Note: the PDK is modified. The flow below ran on ASAP7 with modified .lib files, in which the cells' delays, pin capacitances and power were randomly rescaled. The results are therefore not those of the original ASAP7. The other PDK files (.lef, .gds, wire RC) are unchanged.

### src/rtl/mdu_sequencer.sv
// Multi-cycle MULT/MULTU/DIV/DIVU sequencer for the EX stage.
// Holds no adder: every iteration drives the shared ALU and folds its result back into HI/LO working registers.
module mdu_sequencer #(
  parameter int unsigned N = 32
) (
  input  logic         clk,
  input  logic         reset,
  input  logic         start,
  input  logic [1:0]   op,
  input  logic [N-1:0] src_a,
  input  logic [N-1:0] src_b,
  input  logic [N-1:0] alu_y,
  output logic [N-1:0] alu_a,
  output logic [N-1:0] alu_b,
  output logic [2:0]   alu_f,
  output logic         busy,
  output logic         done,
  output logic         dz,
  output logic [N-1:0] hi,
  output logic [N-1:0] lo
);

  localparam int unsigned CW = (N > 1) ? $clog2(N) : 1;

  localparam logic [2:0] S_IDLE   = 3'd0;
  localparam logic [2:0] S_NEG_A  = 3'd1;
  localparam logic [2:0] S_NEG_B  = 3'd2;
  localparam logic [2:0] S_LOOP   = 3'd3;
  localparam logic [2:0] S_FIX_LO = 3'd4;
  localparam logic [2:0] S_FIX_HI = 3'd5;
  localparam logic [2:0] S_DONE   = 3'd6;

  localparam logic [2:0] F_ADD  = 3'b010;
  localparam logic [2:0] F_SUB  = 3'b110;
  localparam logic [2:0] F_ANDN = 3'b100;

  localparam logic [CW-1:0] CNT_LAST = CW'(N - 1);

  logic [2:0]    state_q, state_d;
  logic [CW-1:0] cnt_q, cnt_d;
  logic [1:0]    op_q, op_d;
  logic          sa_q, sa_d, sb_q, sb_d;
  logic [N-1:0]  wh_q, wh_d;   // P_hi or remainder
  logic [N-1:0]  wl_q, wl_d;   // P_lo or quotient
  logic [N-1:0]  m_q, m_d;     // multiplicand or divisor
  logic [N-1:0]  hi_q, hi_d, lo_q, lo_d;
  logic          dz_q, dz_d, done_q, done_d, busy_q, busy_d;
  logic [N-1:0]  alu_a_q, alu_a_d, alu_b_q, alu_b_d;
  logic [2:0]    alu_f_q, alu_f_d;
  logic          carry_c, bb_msb_c, take_c, ld_res_c;

  // Carry out of the shared ALU, reconstructed from operand and result MSBs.
  assign bb_msb_c = alu_f_q[2] ? ~alu_b_q[N-1] : alu_b_q[N-1];
  assign carry_c  = (alu_a_q[N-1] & bb_msb_c) | ((alu_a_q[N-1] | bb_msb_c) & ~alu_y[N-1]);

  always_comb begin
    state_d  = state_q;
    cnt_d    = cnt_q;
    op_d     = op_q;
    sa_d     = sa_q;
    sb_d     = sb_q;
    wh_d     = wh_q;
    wl_d     = wl_q;
    m_d      = m_q;
    hi_d     = hi_q;
    lo_d     = lo_q;
    dz_d     = dz_q;
    alu_a_d  = '0;
    alu_b_d  = '0;
    alu_f_d  = F_ADD;
    take_c   = 1'b0;
    ld_res_c = 1'b0;

    case (state_q)
      S_IDLE, S_DONE: begin
        if (start) begin
          op_d  = op;
          sa_d  = op[0] & src_a[N-1];
          sb_d  = op[0] & src_b[N-1];
          dz_d  = 1'b0;
          cnt_d = '0;
          wh_d  = '0;
          wl_d  = op[1] ? src_a : src_b;
          m_d   = op[1] ? src_b : src_a;
          if (op[1] && (src_b == '0)) begin
            state_d = S_DONE;
            dz_d    = 1'b1;
            hi_d    = src_a;
            lo_d    = '1;
          end else if (op[0]) begin
            state_d = S_NEG_A;
          end else begin
            state_d = S_LOOP;
          end
        end else if (state_q == S_DONE) begin
          state_d = S_IDLE;
        end
      end
      S_NEG_A: begin
        if (sa_q) begin
          if (op_q[1]) wl_d = alu_y;
          else         m_d  = alu_y;
        end
        state_d = S_NEG_B;
      end
      S_NEG_B: begin
        if (sb_q) begin
          if (op_q[1]) m_d  = alu_y;
          else         wl_d = alu_y;
        end
        state_d = S_LOOP;
      end
      S_LOOP: begin
        if (op_q[1]) begin
          take_c = wh_q[N-1] | carry_c;
          wh_d   = take_c ? alu_y : {wh_q[N-2:0], wl_q[N-1]};
          wl_d   = {wl_q[N-2:0], take_c};
        end else if (wl_q[0]) begin
          wh_d = {carry_c, alu_y[N-1:1]};
          wl_d = {alu_y[0], wl_q[N-1:1]};
        end else begin
          wh_d = {1'b0, wh_q[N-1:1]};
          wl_d = {wh_q[0], wl_q[N-1:1]};
        end
        cnt_d = cnt_q + CW'(1);
        if (cnt_q == CNT_LAST) begin
          ld_res_c = ~op_q[0];
          state_d  = op_q[0] ? S_FIX_LO : S_DONE;
        end
      end
      S_FIX_LO: begin
        if (sa_q ^ sb_q) wl_d = alu_y;
        state_d = S_FIX_HI;
      end
      S_FIX_HI: begin
        if (op_q[1] ? sa_q : (sa_q ^ sb_q)) wh_d = alu_y;
        ld_res_c = 1'b1;
        state_d  = S_DONE;
      end
      default: state_d = S_IDLE;
    endcase

    if (ld_res_c) begin
      hi_d = wh_d;
      lo_d = wl_d;
    end

    // ALU drive is registered, so it is decoded from next-state values.
    case (state_d)
      S_NEG_A: begin
        alu_b_d = op_d[1] ? wl_d : m_d;
        alu_f_d = F_SUB;
      end
      S_NEG_B: begin
        alu_b_d = op_d[1] ? m_d : wl_d;
        alu_f_d = F_SUB;
      end
      S_LOOP: begin
        alu_b_d = m_d;
        if (op_d[1]) begin
          alu_a_d = {wh_d[N-2:0], wl_d[N-1]};
          alu_f_d = F_SUB;
        end else begin
          alu_a_d = wh_d;
          alu_f_d = F_ADD;
        end
      end
      S_FIX_LO: begin
        alu_b_d = wl_d;
        alu_f_d = F_SUB;
      end
      S_FIX_HI: begin
        alu_b_d = wh_d;
        // A nonzero low word absorbs the +1, so the high word is only inverted.
        if (!op_d[1] && (wl_d != '0)) begin
          alu_a_d = '1;
          alu_f_d = F_ANDN;
        end else begin
          alu_f_d = F_SUB;
        end
      end
      default: ;
    endcase

    busy_d = (state_d == S_NEG_A) || (state_d == S_NEG_B) || (state_d == S_LOOP) ||
             (state_d == S_FIX_LO) || (state_d == S_FIX_HI);
    done_d = (state_d == S_DONE);
  end

  always_ff @(posedge clk) begin
    if (reset) begin
      state_q <= S_IDLE;
      cnt_q   <= '0;
      op_q    <= '0;
      sa_q    <= 1'b0;
      sb_q    <= 1'b0;
      wh_q    <= '0;
      wl_q    <= '0;
      m_q     <= '0;
      hi_q    <= '0;
      lo_q    <= '0;
      dz_q    <= 1'b0;
      done_q  <= 1'b0;
      busy_q  <= 1'b0;
      alu_a_q <= '0;
      alu_b_q <= '0;
      alu_f_q <= F_ADD;
    end else begin
      state_q <= state_d;
      cnt_q   <= cnt_d;
      op_q    <= op_d;
      sa_q    <= sa_d;
      sb_q    <= sb_d;
      wh_q    <= wh_d;
      wl_q    <= wl_d;
      m_q     <= m_d;
      hi_q    <= hi_d;
      lo_q    <= lo_d;
      dz_q    <= dz_d;
      done_q  <= done_d;
      busy_q  <= busy_d;
      alu_a_q <= alu_a_d;
      alu_b_q <= alu_b_d;
      alu_f_q <= alu_f_d;
    end
  end

  assign alu_a = alu_a_q;
  assign alu_b = alu_b_q;
  assign alu_f = alu_f_q;
  assign busy  = busy_q;
  assign done  = done_q;
  assign dz    = dz_q;
  assign hi    = hi_q;
  assign lo    = lo_q;

endmodule

### config.mk
export PLATFORM = asap7
export DESIGN_NAME = mdu_sequencer
export DESIGN_NICKNAME = d
export VERILOG_FILES = /design/src/rtl/mdu_sequencer.sv
export SDC_FILE = /design/constraint.sdc
export NUM_CORES = 1
export LEC_CHECK = 0
export BUFFER_PORTS_ARGS = -buffer_cell BUFx2_ASAP7_75t_R
export CORE_ASPECT_RATIO = 0.75
export CORE_UTILIZATION = 35
export CORNER = WC
export CTS_CLUSTER_DIAMETER = 40
export DETAILED_ROUTE_END_ITERATION = 10
export PLACE_DENSITY_LB_ADDON = 0.12
export RECOVER_POWER = 25
export REMOVE_ABC_BUFFERS = 1
export SLEW_MARGIN = 20
export SYNTH_ARGS = -nofsm -noshare
export SYNTH_HDL_FRONTEND = slang
export SYNTH_SLANG_ARGS = --single-unit
export WC_NLDM_LIB_FILES = /design/modified/asap7sc7p5t_AO_RVT_SS_nldm_211120.lib /design/modified/asap7sc7p5t_INVBUF_RVT_SS_nldm_220122.lib /design/modified/asap7sc7p5t_OA_RVT_SS_nldm_211120.lib /design/modified/asap7sc7p5t_SIMPLE_RVT_SS_nldm_211120.lib /design/modified/asap7sc7p5t_SEQ_RVT_SS_nldm_220123.lib
### constraint.sdc
# times in ps, capacitances in fF
create_clock -name clk -period 1230 [get_ports clk]
set_input_delay 123 -clock clk [delete_from_list [all_inputs] [get_ports clk]]
set_output_delay 123 -clock clk [all_outputs]
set_load 0.5 [all_outputs]
### asap7_excerpts/config.mk
# Some lines of asap7/config.mk
# A value set with ?= is a default, which the design's own settings replace.
export DONT_USE_CELLS          = *x1p*_ASAP7* *xp*_ASAP7*
export DONT_USE_CELLS          += SDF* ICG*
export IO_PLACER_H             ?= M4
export IO_PLACER_V             ?= M5
export MIN_ROUTING_LAYER       ?= M2
export MIN_CLK_ROUTING_LAYER   ?= M4
export MAX_ROUTING_LAYER       ?= M7
### asap7_excerpts/tech.lef
# Some lines of asap7/lef/asap7_tech_1x_201209.lef
LAYER M2
  TYPE ROUTING ;
  DIRECTION HORIZONTAL ;
  WIDTH 0.018 ;
  PITCH 0.045 0.036 ;
END M2
LAYER M3
  TYPE ROUTING ;
  DIRECTION VERTICAL ;
  PITCH 0.036 ;
  WIDTH 0.018 ;
END M3
LAYER M4
  TYPE ROUTING ;
  DIRECTION HORIZONTAL ;
  PITCH 0.048 ;
  WIDTH 0.024 ;
END M4
LAYER M5
  TYPE ROUTING ;
  DIRECTION VERTICAL ;
  PITCH 0.048 ;
  WIDTH 0.024 ;
END M5
LAYER M6
  TYPE ROUTING ;
  DIRECTION HORIZONTAL ;
  PITCH 0.064 ;
  WIDTH 0.032 ;
END M6
LAYER M7
  TYPE ROUTING ;
  DIRECTION VERTICAL ;
  PITCH 0.064 ;
  WIDTH 0.032 ;
  TYPE ROUTING ;
  DIRECTION VERTICAL ;
END M7
# Some lines of asap7/lef/asap7sc7p5t_28_R_1x_220121a.lef
SITE asap7sc7p5t
  CLASS CORE ;
  SIZE 0.054 BY 0.270 ;
END asap7sc7p5t
### asap7_excerpts/setRC.tcl
# Some lines of asap7/setRC.tcl
# Resistance in kohm and capacitance in fF, per um of wire. Final timing uses extracted values instead.
set_layer_rc -layer M2 -resistance 4.62311E-02 -capacitance 1.84542E-01
set_layer_rc -layer M3 -resistance 3.63251E-02 -capacitance 1.53955E-01
set_layer_rc -layer M4 -resistance 2.03083E-02 -capacitance 1.89434E-01
set_layer_rc -layer M5 -resistance 1.93005E-02 -capacitance 1.71593E-01
set_layer_rc -layer M6 -resistance 1.18619E-02 -capacitance 1.76146E-01
set_layer_rc -layer M7 -resistance 1.25311E-02 -capacitance 1.47030E-01
set_wire_rc -signal -resistance 3.23151E-02 -capacitance 1.73323E-01
set_wire_rc -clock -resistance 5.13971E-02 -capacitance 1.44549E-01
### asap7_excerpts/modified/cells.lib
/* modified .lib (not the original values) */
/* An excerpt, not the whole library; the values are the modified ones that the flow read. It holds,
   for a selection of cell families, the type with the most total area after synthesis of run 1.
   Some cells of the worst setup path after layout of run 1 are included. Delay tables are given for
   some arcs of that path, cut to the rows and columns near its slews and loads. The other tables
   are samples, cut to their first index points. All files have the units and conditions of the
   first. Other cells, attributes and tables are omitted. */
/* /design/modified/asap7sc7p5t_AO_RVT_SS_nldm_211120.lib (modified) */
library (asap7sc7p5t_AO_RVT_SS_nldm_211120) {
  delay_model : table_lookup;
  capacitive_load_unit (1,ff);
  leakage_power_unit : "1pW";
  time_unit : "1ps";
  voltage_unit : "1V";
  nom_voltage : 0.63;
  lu_table_template (delay_template_7x7_x1) {
    variable_1 : input_net_transition;
    variable_2 : total_output_net_capacitance;
  }
  cell (AO21x2_ASAP7_75t_R) {
    area : 0.10206;
    pin (Y) {
      direction : output;
      function : "(A1 * A2) + (B)";
      timing () {
        related_pin : "A2";
        timing_sense : positive_unate;
        timing_type : combinational;
        cell_fall (delay_template_7x7_x1) {
          index_1 ("40, 80, 160");
          index_2 ("1.44, 2.88");
          values ( \
            "45.1061, 50.267", \
            "55.2009, 60.5874", \
            "68.5636, 74.2601" \
          );
        }
      }
    }
    pin (A1) {
      direction : input;
      capacitance : 0.607645;
    }
    pin (A2) {
      direction : input;
      capacitance : 0.625029;
    }
    pin (B) {
      direction : input;
      capacitance : 0.62574;
    }
  }
  cell (AO222x2_ASAP7_75t_R) {
    area : 0.17496;
    leakage_power () {
      value : 3490.72;
    }
    pin (Y) {
      direction : output;
      function : "(A1 * A2) + (B1 * B2) + (C1 * C2)";
    }
    pin (A1) {
      direction : input;
      capacitance : 0.59693;
    }
    pin (A2) {
      direction : input;
      capacitance : 0.56173;
    }
    pin (B1) {
      direction : input;
      capacitance : 0.593305;
    }
    pin (B2) {
      direction : input;
      capacitance : 0.543086;
    }
    pin (C1) {
      direction : input;
      capacitance : 0.645987;
    }
    pin (C2) {
      direction : input;
      capacitance : 0.594812;
    }
  }
}
/* /design/modified/asap7sc7p5t_INVBUF_RVT_SS_nldm_220122.lib (modified) */
library (asap7sc7p5t_INVBUF_RVT_SS_nldm_211120) {
  lu_table_template (delay_template_7x7_x1) {
    variable_1 : input_net_transition;
    variable_2 : total_output_net_capacitance;
  }
  cell (BUFx2_ASAP7_75t_R) {
    area : 0.0729;
    leakage_power () {
      value : 4092.4;
    }
    pin (Y) {
      direction : output;
      function : "A";
      timing () {
        related_pin : "A";
        timing_sense : positive_unate;
        timing_type : combinational;
        cell_fall (delay_template_7x7_x1) {
          index_1 ("10, 20, 40, 80, 160");
          index_2 ("5.76, 11.52, 23.04");
          values ( \
            "35.6024, 47.9074, 71.7889", \
            "38.6811, 51.0078, 74.9141", \
            "44.6372, 56.836, 80.6864", \
            "54.5892, 66.9829, 90.8029", \
            "67.738, 80.4509, 104.425" \
          );
        }
      }
    }
    pin (A) {
      direction : input;
      capacitance : 0.57741;
    }
  }
  cell (INVx1_ASAP7_75t_R) {
    area : 0.04374;
    leakage_power () {
      value : 1046.59;
    }
    pin (Y) {
      direction : output;
      function : "!A";
      timing () {
        related_pin : "A";
        timing_sense : negative_unate;
        timing_type : combinational;
        cell_rise (delay_template_7x7_x1) {
          index_1 ("5, 10");
          index_2 ("0.72, 1.44");
          values ( \
            "6.06098, 8.92021", \
            "7.14036, 10.0193" \
          );
        }
      }
    }
    pin (A) {
      direction : input;
      capacitance : 0.532465;
    }
  }
}
/* /design/modified/asap7sc7p5t_OA_RVT_SS_nldm_211120.lib (modified) */
library (asap7sc7p5t_OA_RVT_SS_nldm_211120) {
  lu_table_template (delay_template_7x7_x1) {
    variable_1 : input_net_transition;
    variable_2 : total_output_net_capacitance;
  }
  power_lut_template (power_template_7x7_x1) {
    variable_1 : input_transition_time;
    variable_2 : total_output_net_capacitance;
  }
  cell (OA211x2_ASAP7_75t_R) {
    area : 0.11664;
    leakage_power () {
      value : 5387.33;
    }
    pin (Y) {
      direction : output;
      function : "(A1 * B * C) + (A2 * B * C)";
      timing () {
        related_pin : "A1";
        timing_sense : positive_unate;
        timing_type : combinational;
        cell_rise (delay_template_7x7_x1) {
          index_1 ("5, 10, 20");
          index_2 ("1.44, 2.88");
          values ( \
            "28.7538, 33.7124", \
            "29.8083, 34.7547", \
            "32.0589, 37.0198" \
          );
        }
      }
      internal_power () {
        related_pin : "C";
        when : "(!A1 * A2 * B)";
        rise_power (power_template_7x7_x1) {
          index_1 ("5, 10");
          index_2 ("1.44, 2.88");
          values ( \
            "0.113921, 0.116907", \
            "0.113386, 0.11638" \
          );
        }
      }
    }
    pin (A1) {
      direction : input;
      capacitance : 0.37559;
    }
    pin (A2) {
      direction : input;
      capacitance : 0.399564;
    }
    pin (B) {
      direction : input;
      capacitance : 0.302902;
    }
    pin (C) {
      direction : input;
      capacitance : 0.311379;
    }
  }
}
/* /design/modified/asap7sc7p5t_SIMPLE_RVT_SS_nldm_211120.lib (modified) */
library (asap7sc7p5t_SIMPLE_RVT_SS_nldm_211120) {
  lu_table_template (delay_template_7x7_x1) {
    variable_1 : input_net_transition;
    variable_2 : total_output_net_capacitance;
  }
  power_lut_template (power_template_7x7_x1) {
    variable_1 : input_transition_time;
    variable_2 : total_output_net_capacitance;
  }
  cell (AND2x2_ASAP7_75t_R) {
    area : 0.08748;
    leakage_power () {
      value : 3071.51;
    }
    pin (Y) {
      direction : output;
      function : "(A * B)";
      timing () {
        related_pin : "B";
        timing_sense : positive_unate;
        timing_type : combinational;
        cell_fall (delay_template_7x7_x1) {
          index_1 ("40, 80, 160");
          index_2 ("11.52, 23.04");
          values ( \
            "68.5262, 96.9915", \
            "80.7117, 109.063", \
            "97.4008, 125.841" \
          );
        }
      }
      internal_power () {
        related_pin : "B";
        rise_power (power_template_7x7_x1) {
          index_1 ("5, 10, 20");
          index_2 ("1.44, 2.88");
          values ( \
            "0.166618, 0.173878", \
            "0.16458, 0.171359", \
            "0.160319, 0.166597" \
          );
        }
      }
    }
    pin (A) {
      direction : input;
      capacitance : 0.528045;
    }
    pin (B) {
      direction : input;
      capacitance : 0.578658;
    }
  }
  cell (MAJx2_ASAP7_75t_R) {
    area : 0.13122;
    leakage_power () {
      value : 4358.85;
    }
    pin (Y) {
      direction : output;
      function : "(A * B) + (A * C) + (B * C)";
      timing () {
        related_pin : "A";
        timing_sense : positive_unate;
        timing_type : combinational;
        cell_rise (delay_template_7x7_x1) {
          index_1 ("5, 10");
          index_2 ("1.44, 2.88");
          values ( \
            "30.4416, 36.0955", \
            "31.906, 37.5442" \
          );
        }
      }
    }
    pin (A) {
      direction : input;
      capacitance : 0.544762;
    }
    pin (B) {
      direction : input;
      capacitance : 1.02531;
    }
    pin (C) {
      direction : input;
      capacitance : 0.864969;
    }
  }
  cell (NAND2x1_ASAP7_75t_R) {
    area : 0.08748;
    leakage_power () {
      value : 2080.6;
    }
    pin (Y) {
      direction : output;
      function : "(!A) + (!B)";
      timing () {
        related_pin : "A";
        timing_sense : negative_unate;
        timing_type : combinational;
        cell_rise (delay_template_7x7_x1) {
          index_1 ("5, 10");
          index_2 ("0.72, 1.44, 2.88");
          values ( \
            "14.4924, 19.0877, 28.0847", \
            "16.0842, 20.719, 29.7534" \
          );
        }
      }
    }
    pin (A) {
      direction : input;
      capacitance : 0.934148;
    }
    pin (B) {
      direction : input;
      capacitance : 0.933688;
    }
  }
  cell (NOR2x1_ASAP7_75t_R) {
    area : 0.08748;
    leakage_power () {
      value : 2448.08;
    }
    pin (Y) {
      direction : output;
      function : "(!A * !B)";
      timing () {
        related_pin : "A";
        timing_sense : negative_unate;
        timing_type : combinational;
        cell_rise (delay_template_7x7_x1) {
          index_1 ("5, 10, 20");
          index_2 ("0.72, 1.44");
          values ( \
            "12.9686, 17.2932", \
            "14.4864, 18.8431", \
            "17.114, 21.5033" \
          );
        }
      }
    }
    pin (A) {
      direction : input;
      capacitance : 0.874391;
    }
    pin (B) {
      direction : input;
      capacitance : 0.888758;
    }
  }
  cell (OR3x1_ASAP7_75t_R) {
    area : 0.08748;
    leakage_power () {
      value : 2800.05;
    }
    pin (Y) {
      direction : output;
      function : "(A) + (B) + (C)";
    }
    pin (A) {
      direction : input;
      capacitance : 0.609589;
    }
    pin (B) {
      direction : input;
      capacitance : 0.567102;
    }
    pin (C) {
      direction : input;
      capacitance : 0.567681;
    }
  }
  cell (OR5x1_ASAP7_75t_R) {
    area : 0.11664;
    pin (Y) {
      direction : output;
      function : "(A) + (B) + (C) + (D) + (E)";
      timing () {
        related_pin : "E";
        timing_sense : positive_unate;
        timing_type : combinational;
        cell_fall (delay_template_7x7_x1) {
          index_1 ("20, 40, 80");
          index_2 ("1.44, 2.88, 5.76");
          values ( \
            "65.4437, 74.4964, 89.134", \
            "67.9382, 77.0149, 91.6345", \
            "72.109, 81.1482, 95.7955" \
          );
        }
      }
    }
    pin (A) {
      direction : input;
      capacitance : 0.536194;
    }
    pin (B) {
      direction : input;
      capacitance : 0.48256;
    }
    pin (C) {
      direction : input;
      capacitance : 0.480845;
    }
    pin (D) {
      direction : input;
      capacitance : 0.482266;
    }
    pin (E) {
      direction : input;
      capacitance : 0.523554;
    }
  }
  cell (TIELOx1_ASAP7_75t_R) {
    area : 0.04374;
    leakage_power () {
      value : 3.57514;
    }
    pin (L) {
      direction : output;
      function : "0";
    }
  }
  cell (XNOR2x2_ASAP7_75t_R) {
    area : 0.16038;
    leakage_power () {
      value : 8134.3;
    }
    pin (Y) {
      direction : output;
      function : "(A * B) + (!A * !B)";
      timing () {
        related_pin : "A";
        timing_sense : positive_unate;
        timing_type : combinational;
        when : "B";
        cell_rise (delay_template_7x7_x1) {
          index_1 ("5, 10, 20");
          index_2 ("1.44, 2.88, 5.76");
          values ( \
            "23.2026, 27.4847, 34.8834", \
            "24.1656, 28.4491, 35.8485", \
            "26.0634, 30.3391, 37.7408" \
          );
        }
      }
    }
    pin (A) {
      direction : input;
      capacitance : 0.784906;
    }
    pin (B) {
      direction : input;
      capacitance : 0.747148;
    }
  }
}
/* /design/modified/asap7sc7p5t_SEQ_RVT_SS_nldm_220123.lib (modified) */
library (asap7sc7p5t_SEQ_RVT_SS_nldm_220123) {
  lu_table_template (delay_template_7x7) {
    variable_1 : input_net_transition;
    variable_2 : total_output_net_capacitance;
  }
  power_lut_template (passive_power_template_7x1) {
    variable_1 : input_transition_time;
  }
  cell (DFFHQNx1_ASAP7_75t_R) {
    area : 0.2916;
    leakage_power () {
      value : 5100.15;
    }
    pin (QN) {
      direction : output;
      function : "IQN";
      timing () {
        related_pin : "CLK";
        timing_sense : non_unate;
        timing_type : rising_edge;
        cell_fall (delay_template_7x7) {
          index_1 ("20, 40, 80");
          index_2 ("11.52, 23.04");
          values ( \
            "137.195, 190.892", \
            "143.671, 197.321", \
            "153.667, 207.321" \
          );
        }
      }
    }
    pin (CLK) {
      direction : input;
      capacitance : 0.464504;
      internal_power () {
        when : "(!D * !QN)";
        fall_power (passive_power_template_7x1) {
          index_1 ("5, 10, 20");
          values ( \
            "0.333963, 0.332407, 0.329375" \
          );
        }
      }
    }
    pin (D) {
      direction : input;
      capacitance : 0.545715;
    }
    ff (IQN,IQNN) {
      clocked_on : "CLK";
      next_state : "!D";
    }
  }
}
# results with the modified .lib
# Use of the excerpt's cells after synthesis of run 1
# synth_cells_by_type
lib_cell	count	total_area_um2
DFFHQNx1	241	70.276
AND2x2	185	16.184
OA211x2	138	16.096
INVx1	292	12.772
BUFx2	165	12.028
AO222x2	67	11.722
NAND2x1	117	10.235
NOR2x1	108	9.448
OR3x1	41	3.587
AO21x2	29	2.960
OR5x1	11	1.283
XNOR2x2	3	0.481
MAJx2	1	0.131
TIELOx1	1	0.044
other types (26)	475	52.765
all cells	1874	220.012

# Slew, load and delay along the final worst setup path of run 1
# With extracted wires. A load is pins plus wire; the timer also models wire resistance, so a delay can differ from the table's value at that load.
# layout_launch
kind	flip-flop to flip-flop
launch_clk_at_ps	109.4
# layout_path_arcs
lib_cell	pins	edge_in_out	input_wire_delay_ps	input_transition_ps	output_load_fF	cell_delay_ps	out_arrival_ps
DFFHQNx1	CLK->QN	rise->fall	0.0	22.2	16.13	157.7	267.1
AND2x2	A->Y	fall->fall	2.2	178.5	7.21	91.6	360.9
BUFx2	A->Y	fall->fall	1.1	50.6	21.90	75.0	437.0
AND2x2	B->Y	fall->fall	12.8	115.3	15.14	95.2	544.9
AO22x1	A1->Y	fall->fall	4.3	92.2	0.67	55.6	604.9
OR4x1	B->Y	fall->fall	0.0	18.1	1.69	51.8	656.7
OR4x1	A->Y	fall->fall	0.1	26.6	1.65	49.9	706.7
OR5x1	E->Y	fall->fall	0.3	26.4	1.52	66.7	773.6
OR5x1	E->Y	fall->fall	0.3	28.5	5.14	86.5	860.4
BUFx4f	A->Y	fall->fall	0.2	60.6	9.45	43.5	904.2
BUFx4f	A->Y	fall->fall	3.3	32.0	8.88	36.0	943.4
BUFx2	A->Y	fall->fall	4.3	30.6	13.34	53.8	1001.5
AO21x2	A2->Y	fall->fall	8.0	72.6	0.67	50.5	1060.0
# layout_path_end
t_arrival_ps	1060.0
t_required_ps	1325.1
setup_slack_ps	265.1

# results with the modified .lib
==> results of run 1 <==
==> final timing paths <==
| kind | from | end | slack (ps) | depth (start not counted) |
|---|---|---|---|---|
| setup / recovery | state_q[0] | alu_a[20] | 265 | 12 |
| hold / removal | src_a[16] | hi[16] | 79 | 3 |
| setup reg to reg | state_q[0] | alu_a[20] | 265 | 12 |
| hold reg to reg | op_q[0] | op_q[0] | 84 | 1 |
==> power by group through the flow <==
| stage | combinational, mW | sequential [mW] | clock (mW) |
|---|---|---|---|
| after floorplan | 0.0916 | 0.156 | 0 |
| after global placement | 0.131 | 0.157 | 0 |
| after detailed placement | 0.131 | 0.157 | 0 |
| after CTS | 0.131 | 0.153 | 0.166 |
| after global routing | 0.140 | 0.152 | 0.171 |
| final | 0.136 | 0.152 | 0.164 |
==> cell families after synthesis <==
family                   share of synthesized area
AO/OA/AOI/OAI                               0.3208
XOR/XNOR                                  0.002916
adder cells (fa/ha/maj)                  0.0005964
buffers and inverters                       0.1240
flip-flops                                  0.3194
other                                    0.0001988
AND/OR/NAND/NOR                             0.2321
==> metal layers <==
metal  vias up  part of all wire  wire (um)  track usage
M1        6667                 -          -            -
M7           -                 0          0            0
M4         230              0.12        945      0.04274
M3        1633              0.42       3285       0.2184
M5           8             0.031        248      0.02318
M2       10630              0.43       3388       0.3193
M6           0            0.0034         27     0.002484
==> critical path: cells and delay by family (launching register included) <==
family / cells / cell delay (ps)
AO/OA/AOI/OAI: 2 / 106
buffers and inverters: 4 / 208
AND/OR/NAND/NOR: 6 / 442
flip-flops: 1 / 158
==> cell usage in the layout, fill, tap and decap left out, drive strengths merged <==
master   netlist  final
INV          293    294
TIELO          1      1
NAND2        118    118
AO221         44     44
OA22           1      1
AND2         185    185
OA31          16     16
NOR2         108    108
AND5           2      2
AO21         131    131
AND4           8      8
AOI221         3      3
OR4           24     24
XNOR2          3      3
AO211          2      2
OAI21         21     21
XOR2           1      1
DFFHQN       241    241
AND3          38     38
AO22           6      6
OA211        138    138
AOI21         17     17
OA21          92     92
OR5           11     11
CKINVDC        0      2
MAJ            1      1
AO222         67     67
OR2           35     35
OR3           42     42
AOI211         4      4
BUF          183    296
AO32          38     38
==> sequential cells by signal (all words and copies together), names as in the netlist, 2 cells and up <==
name	count
alu_b	32
wh_q	32
wl_q	32
lo	32
state_q	3
m_q	32
op_q	2
hi	32
cnt_q	5
alu_f	2
alu_a	32
==> through the flow <==
stage,instances,setup slack (ps),instance area (um2)
global route,2191,266.5,239.4
finish,2191,265.1,239.4
CTS,2183,292.9,237.9
floorplan,1691,15.80,205.6
detailed placement,2157,298.3,231.2
global placement,2155,287.2,231.0
==> area by class of cell <==
class | instances | area (um2)
Clock buffer | 23 | 5.949
Tie cell | 1 | 0.04374
Inverter | 293 | 12.93
Multi-Input combinational cell | 1156 | 122.5
Fill cell | 3315 | 384.7
Timing Repair Buffer | 273 | 21.05
Clock inverter | 3 | 0.7582
Sequential cell | 241 | 70.30
Tap cell | 201 | 5.861
==> flow_summary.ini, run 1 <==
[timing]
rsz0062_at_grt = no
maxSlewHeadroom = 0.2575
hold_viol_final = 0
fin_skew_ps = 13.18
max_freq_ghz = 1.036
min_period_ps = 964.9
worst_hold_slack_ps = 78.53
tightest_slew_ps = 237.6
final-setup-viol-count = 0
period_share = 0.7845
tns_ps = 0
finalMaxSlewViolations = 0

[cts]
cts_tree = done
cts-resized-gates = 0
cts_made_buffers = 15
cts_root_buffer = BUFx8
holdBufCountCts = 0
cts_sinks = 241
cts.htree.levels = 1
cts_max_path_buffers = 3
path_clk_slew_ps = 24
post-cts-setup-buffers = 0
clk_latency_ps = 109

[global_routing]
globalRouteTotalUtil = 0.1232
grt_pass1_wl_mm = 10.84
grt_overflow = 0
grt_max_degree = 56
grt_pass1_vias = 16150

[power_and_ir_drop]
p_per_area_nw_per_um2 = 1888
clockPowerShare = 0.363
pwr-share-comb = 0.300
leakage_nw = 6021
power.switching_uw = 153.5
power_uw = 451.8
p_int_uw = 292.3
swShare = 0.3398
sequentialPowerShare = 0.337
vdd_drop_max_mv = 0.9796

[critical_path]
max_stage_delay_ps = 158
worstSetupPathType = reg2reg
arrival_ps = 1060
crit_chain = AND2x2 > BUFx2 > AND2x2 > AO22x1 > OR4x1 > OR4x1 > OR5x1 > OR5x1 > BUFx4f > BUFx4f > BUFx2 > AO21x2
start_kind = flop
slowest_stage = DFFHQNx1
cp.required_ps = 1325
critPathMaxFanout = 22
worstSetupEndpointType = flop

[floorplan]
ioPinCount = 235
placementRows = 80
dieArea_um2 = 733.9
start_util = 0.3526
die_x_um = 30.95
coreArea_um2 = 624.0
die_height_um = 23.71

[synth]
yosysSeqAreaShare = 0.3194
yosysTopAreaCell = DFFHQNx1
post-synth-top-count-cell = INVx1
synth-main-ff-cell = DFFHQNx1
synth_cell_types = 40
synthTopCellsByCount = INVx1 (292), DFFHQNx1 (241), AND2x2 (185)
async_flop_share = 0
synth_area_um2 = 220.0
yosysWarnings = 1
ys_seq_elements = 241
syn_area_per_cell_um2 = 0.1174
synthCells = 1874
synth_top_area_frac = 0.3194
synth_area_leaders = DFFHQNx1 (32%), AND2x2 (7.4%), OA211x2 (7.3%)

[worst_hold_path]
hold_path_class = in2reg

[flow_run]
maxCapViolations = 0

[placed_design]
io_buffers = 233
dp_hpwl_mm = 5.511
gp_congestion = 0.6055

[drt]
routedWlPerCell_um = 3.603
antenna_left = 0
drcViolationCount = 0
vias_per_cell = 8.746
vias = 19160
firstDrtPassIters = 4
wirelength_mm = 7.895
first_iter_violations = 552

[finish]
drive_gt1_frac = 0.4432
n_antenna_cell = 0
utilization = 0.3836
num-nets-final = 2082
syn2layout_area_growth_pct = 8.794

[outcome]
status = complete, no violations
(Power assumes the default switching activity.)
==> run 2, diff against run 1 <==
ABC_AREA = 1   (was unset)
clock period = 980 ps   (was 1230 ps; I/O delays follow)
# results with the modified .lib
==> run 2 against run 1 <==
Against the previous run: sequential share of layout area down 5.2 points; setup slack worse by 60 ps; first-iteration DRC count decreased by 41%; global-route usage fell by 1.3 points; sequential power increased by 34%; synthesized cell count grew 36%; fmax increased by 25%; worst hold slack worse by 36 ps; critical path type unchanged.
==> flow_summary.ini, run 2 <==
[timing]
min_period_ps = 774.6
tightest_slew_ps = 253.6
fin_skew_ps = 11.20
rsz0062_at_grt = no
finalMaxSlewViolations = 0
fin_ws_ps = 205.4
final-setup-viol-count = 0
period_share = 0.7904
hold_viol_final = 0
maxSlewHeadroom = 0.2076
max_freq_ghz = 1.291

[floorplan]
placementRows = 88
ioPinCount = 235
die_height_um = 25.96
coreArea_um2 = 758.3
start_util = 0.3534
dieArea_um2 = 881.5
die_x_um = 33.95

[drt]
first_iter_violations = 328
firstDrtPassIters = 4
antenna_left = 0
routedWlPerCell_um = 2.855
vias_per_cell = 7.263
wirelength_mm = 8.317
drt-m2-wl_mm = 3.483
wl_m4_um = 669
drcViolationCount = 0
wl_m3_mm = 3.930
vias = 21160

[power_and_ir_drop]
power_uw = 719.0
p_per_area_nw_per_um2 = 2474
vdd_drop_max_mv = 1.362
leakage_nw = 7079

[synth]
synth_cell_types = 38
synthCells = 2547
yosysTopAreaCell = DFFHQNx1
synth-main-ff-cell = DFFHQNx1
synth_area_leaders = DFFHQNx1 (26%), OAI21x1 (14%), NOR2x1 (11%)
yosysWarnings = 1
post-synth-top-count-cell = INVx1
yosysSeqAreaShare = 0.2622
ys_seq_elements = 241
synthTopCellsByCount = INVx1 (611), NOR2x1 (341), OAI21x1 (323)
syn_area_per_cell_um2 = 0.1052
synth_top_area_frac = 0.2622
synth_area_um2 = 268.0
async_flop_share = 0

[cts]
cts_tree = done
cts_sinks = 241
cts.htree.levels = 1
cts-resized-gates = 0
cts_made_buffers = 16
cts_max_path_buffers = 3
path_clk_slew_ps = 22
cts_root_buffer = BUFx8
post-cts-setup-buffers = 0
clk_latency_ps = 109
holdBufCountCts = 0

[finish]
fillers = 4093
num-nets-final = 2784
final_cell_mix = INVx1 (610), NOR2x1 (341), OAI21x1 (323)
fin_area_um2 = 290.6
syn2layout_area_growth_pct = 8.433
final_common_cell = INVx1
drive_gt1_frac = 0.2028
n_antenna_cell = 0

[placed_design]
gp_congestion = 0.5953
placedInstanceArea_um2 = 282.1
dp_hpwl_mm = 6.130
io_buffers = 233
place_ws_ps = 190.4

[global_routing]
grt_overflow = 0
grt_max_degree = 85
grt_pass1_vias = 19010
globalRouteTotalUtil = 0.1105
grt_pass1_wl_mm = 11.84

[critical_path]
worstSetupEndpointType = flop
critPathMaxFanout = 33
worstSetupPathType = reg2reg
arrival_ps = 866
start_kind = flop
cp.required_ps = 1071

[outcome]
status = complete, no violations

[worst_hold_path]
hold_path_class = in2reg

[flow_run]
maxCapViolations = 0
## run 2: area by class of cell
| cell class | count | area [um2] | area share |
|---|---|---|---|
| Clock buffer | 21 | 5.861 | 0.02017 |
| Timing Repair Buffer | 281 | 22.25 | 0.07657 |
| Inverter | 659 | 29.64 | 0.1020 |
| Clock inverter | 6 | 0.6415 | 0.002208 |
| Tie cell | 1 | 0.04374 | 0.0001505 |
| Tap cell | 221 | 6.444 | 0.02218 |
| Sequential cell | 241 | 70.32 | 0.2420 |
| Multi-Input combinational cell | 1483 | 155.4 | 0.5347 |
## run 2: through the flow
stage / hold slack, ps / cells / TNS [ps] / utilization
detailed placement: 82.18 / 2876 / 0 / 0.3721
finish: 42.95 / 2913 / 0 / 0.3832
CTS: 36.80 / 2903 / 0 / 0.3806
floorplan: 78.88 / 2384 / -63438 / -
global route: 37.48 / 2913 / 0 / 0.3832
global placement: 83.36 / 2876 / 0 / 0.3721
## run 2: kinds of logic after synthesis
group	after synthesis	share of synthesized area
xor+xnor	3	0.001795
other cells	1	0.0001632
compound gates	730	0.3155
buf+inv	822	0.1579
fa+ha+maj	1	0.0004897
flops	241	0.2622
simple gates	749	0.2619
## run 2: final timing paths
check	from	endpoint	slack, ps	cells past startpoint
setup / recovery	state_q[0]	alu_a[18]	205	14
hold / removal	src_a[1]	hi[1]	43	4
setup reg to reg	state_q[0]	alu_a[18]	205	14
hold reg to reg	lo[25]	lo[25]	85	1
## run 2: layer usage
| layer | part of all wire | GRT usage | up-vias |
|---|---|---|---|
| M2 | 0.42 | 0.2667 | 11720 |
| M7 | 0 | 0 | - |
| M5 | 0.028 | 0.01896 | 0 |
| M3 | 0.47 | 0.2230 | 1172 |
| M1 | - | - | 8074 |
| M6 | 0 | 0 | 0 |
| M4 | 0.080 | 0.02620 | 190 |
## run 2: report_power, final
part / leakage [nW] / switching [mW] / internal (mW) / total, mW
Sequential: 1010 / 0.0124 / 0.191 / 0.204
Clock: 285 / 0.0942 / 0.113 / 0.208
Combinational: 5790 / 0.202 / 0.0993 / 0.307
## run 2: critical path, stage by stage, from the launching register on
cell,delay [ps]
DFFHQNx1,131
NAND3x1,145
OAI22x1,84
NOR2x1,63
INVx2,28
AO21x1,42
NOR2x1,32
NAND2x1,21
NOR2x1,23
NAND2x1,17
OAI21x1,16
BUFx3,72
OAI21x1,23
INVx1,16
NOR2x2,13
==> run 3, diff against run 2 <==
clock period = 770 ps   (was 980 ps; I/O delays follow)
# results with the modified .lib
==> run 3 against run 2 <==
Against the previous run: sequential power grew 28%; global-route usage about the same; routed wire length grew 0.41%; final area rose by 0.35%; via count rose by 0.28%; worst hold slack worse by 26 ps; cell count up 0.27%; critical path type unchanged; largest cell class unchanged.
==> flow_summary.ini, run 3 (synthesized netlist as in run 2, its figures left out) <==
[outcome]
status = complete, no violations

[timing]
worst_hold_slack_ps = 17.32
finalMaxSlewViolations = 0
period_share = 0.9141
fin_skew_ps = 11.56
final-setup-viol-count = 0
maxSlewHeadroom = 0.2560
min_period_ps = 703.8
max_freq_ghz = 1.421
tightest_slew_ps = 238.1
rsz0062_at_grt = no
hold_viol_final = 0

[finish]
fillers = 4093
drive_gt1_frac = 0.2063
fin_area_um2 = 291.6
n_antenna_cell = 0
final_common_cell = INVx1
syn2layout_area_growth_pct = 8.814
num-nets-final = 2792
final_cell_mix = INVx1 (607), NOR2x1 (341), OAI21x1 (323)

[cts]
clk_latency_ps = 110
cts_root_buffer = BUFx8
cts_tree = done
post-cts-setup-buffers = 0
holdBufCountCts = 0
cts_max_path_buffers = 3
cts_made_buffers = 15
cts_sinks = 241
cts-resized-gates = 0
cts.htree.levels = 1
path_clk_slew_ps = 24

[floorplan]
die_height_um = 25.96
placementRows = 88
start_util = 0.3534
ioPinCount = 235
dieArea_um2 = 881.5
coreArea_um2 = 758.3
die_x_um = 33.95

[global_routing]
globalRouteTotalUtil = 0.1109
grt_pass1_wl_mm = 11.86
grt_pass1_vias = 19030
grt_max_degree = 94
grt_overflow = 0

[placed_design]
dp_hpwl_mm = 6.263
io_buffers = 233
placedInstanceArea_um2 = 283.7
gp_congestion = 0.5958

[critical_path]
crit_family = simple AND/OR/NAND/NOR gates
critPathMostFrequentCell = INVx1
arrival_ps = 787
worstSetupEndpointType = flop
slowest_stage = DFFHQNx1
cp.required_ps = 853
startpoint = sa_q
worstSetupPathType = reg2reg
r2r_start = sa_q
critPathMaxFanout = 33
path_buf_inv = 6
max_stage_delay_ps = 150
crit_chain = NOR2x1 > INVx1 > BUFx3 > NAND2x1 > INVx1 > OAI21x1 > INVx1 > NOR2x1 > NAND3x1 > NOR2x1 > NAND2x1 > NOR3x1 > NAND2x1 > OAI21x1 > BUFx5 > OAI21x1 > INVx1 > NOR2x2
start_kind = flop

[drt]
routedWlPerCell_um = 2.859
vias_per_cell = 7.264
drcViolationCount = 0
antenna_left = 0
firstDrtPassIters = 4
wirelength_mm = 8.351
vias = 21220
first_iter_violations = 223

[power_and_ir_drop]
p_per_area_nw_per_um2 = 3087
leakage_nw = 7202
vdd_drop_max_mv = 1.851

[worst_hold_path]
worstHoldStart = src_a[1]
hold_path_class = in2reg

[flow_run]
maxCapViolations = 0
-- run 3: cell types whose count changed in the layout (fill, tap and decap cells not counted), sizes merged --
cell and delta:
INV -1, BUF +9
-- run 3: area by class of cell --
class                           count  area, um2  share of cell area
Clock buffer                       21      5.511             0.01890
Clock inverter                      5     0.6561            0.002250
Inverter                          659      29.64              0.1016
Multi-Input combinational cell   1483      155.4              0.5328
Sequential cell                   241      70.32              0.2411
Tap cell                          221      6.444             0.02210
Tie cell                            1    0.04374           0.0001500
Timing Repair Buffer              290      23.61             0.08095
-- run 3: stage by stage --
stage	TNS, ps	instances	utilization	setup slack [ps]	total power [mW]
2_1_floorplan	-107317	2384	-	-821.5	0.5492
3_3_place_gp	0	2890	0.3742	93.86	0.6463
3_5_place_dp	0	2890	0.3742	87.96	0.6471
4_1_cts	0	2916	0.3823	77.33	0.8985
5_1_grt	0	2921	0.3846	42.63	0.9321
6_report	0	2921	0.3846	66.18	0.9001
-- run 3: worst register-to-register path, stage by stage, from the launching register on --
cell      delay, ps
DFFHQNx1        150
NOR2x1           65
INVx1            36
BUFx3            57
NAND2x1          28
INVx1            10
OAI21x1           9
INVx1             9
NOR2x1           16
NAND3x1          31
NOR2x1           31
NAND2x1          40
NOR3x1           37
NAND2x1          24
OAI21x1          16
BUFx5            62
OAI21x1          27
INVx1            16
NOR2x2           13
-- run 3: final timing paths --
| kind | slack (ps) | cells after the start | to |
|---|---|---|---|
| max reg2reg | 66 | 18 | alu_a[4] |
| max | 66 | 18 | alu_a[4] |
| min reg2reg | 84 | 1 | lo[19] |
| min | 17 | 4 | hi[1] |
-- run 3: where the power goes --
part | switching, mW | internal, mW
Combinational | 0.255 | 0.125
Sequential | 0.0173 | 0.242
Clock | 0.118 | 0.135
-- run 3: per-layer routing --
layer	share of wire	global-route usage	wire length, um	vias up
M7	0	0	0	-
M6	0.00012	0	1	0
M5	0.025	0.01750	211	2
M4	0.087	0.02768	728	197
M3	0.47	0.2216	3944	1214
M2	0.41	0.2701	3465	11720
M1	-	-	-	8089
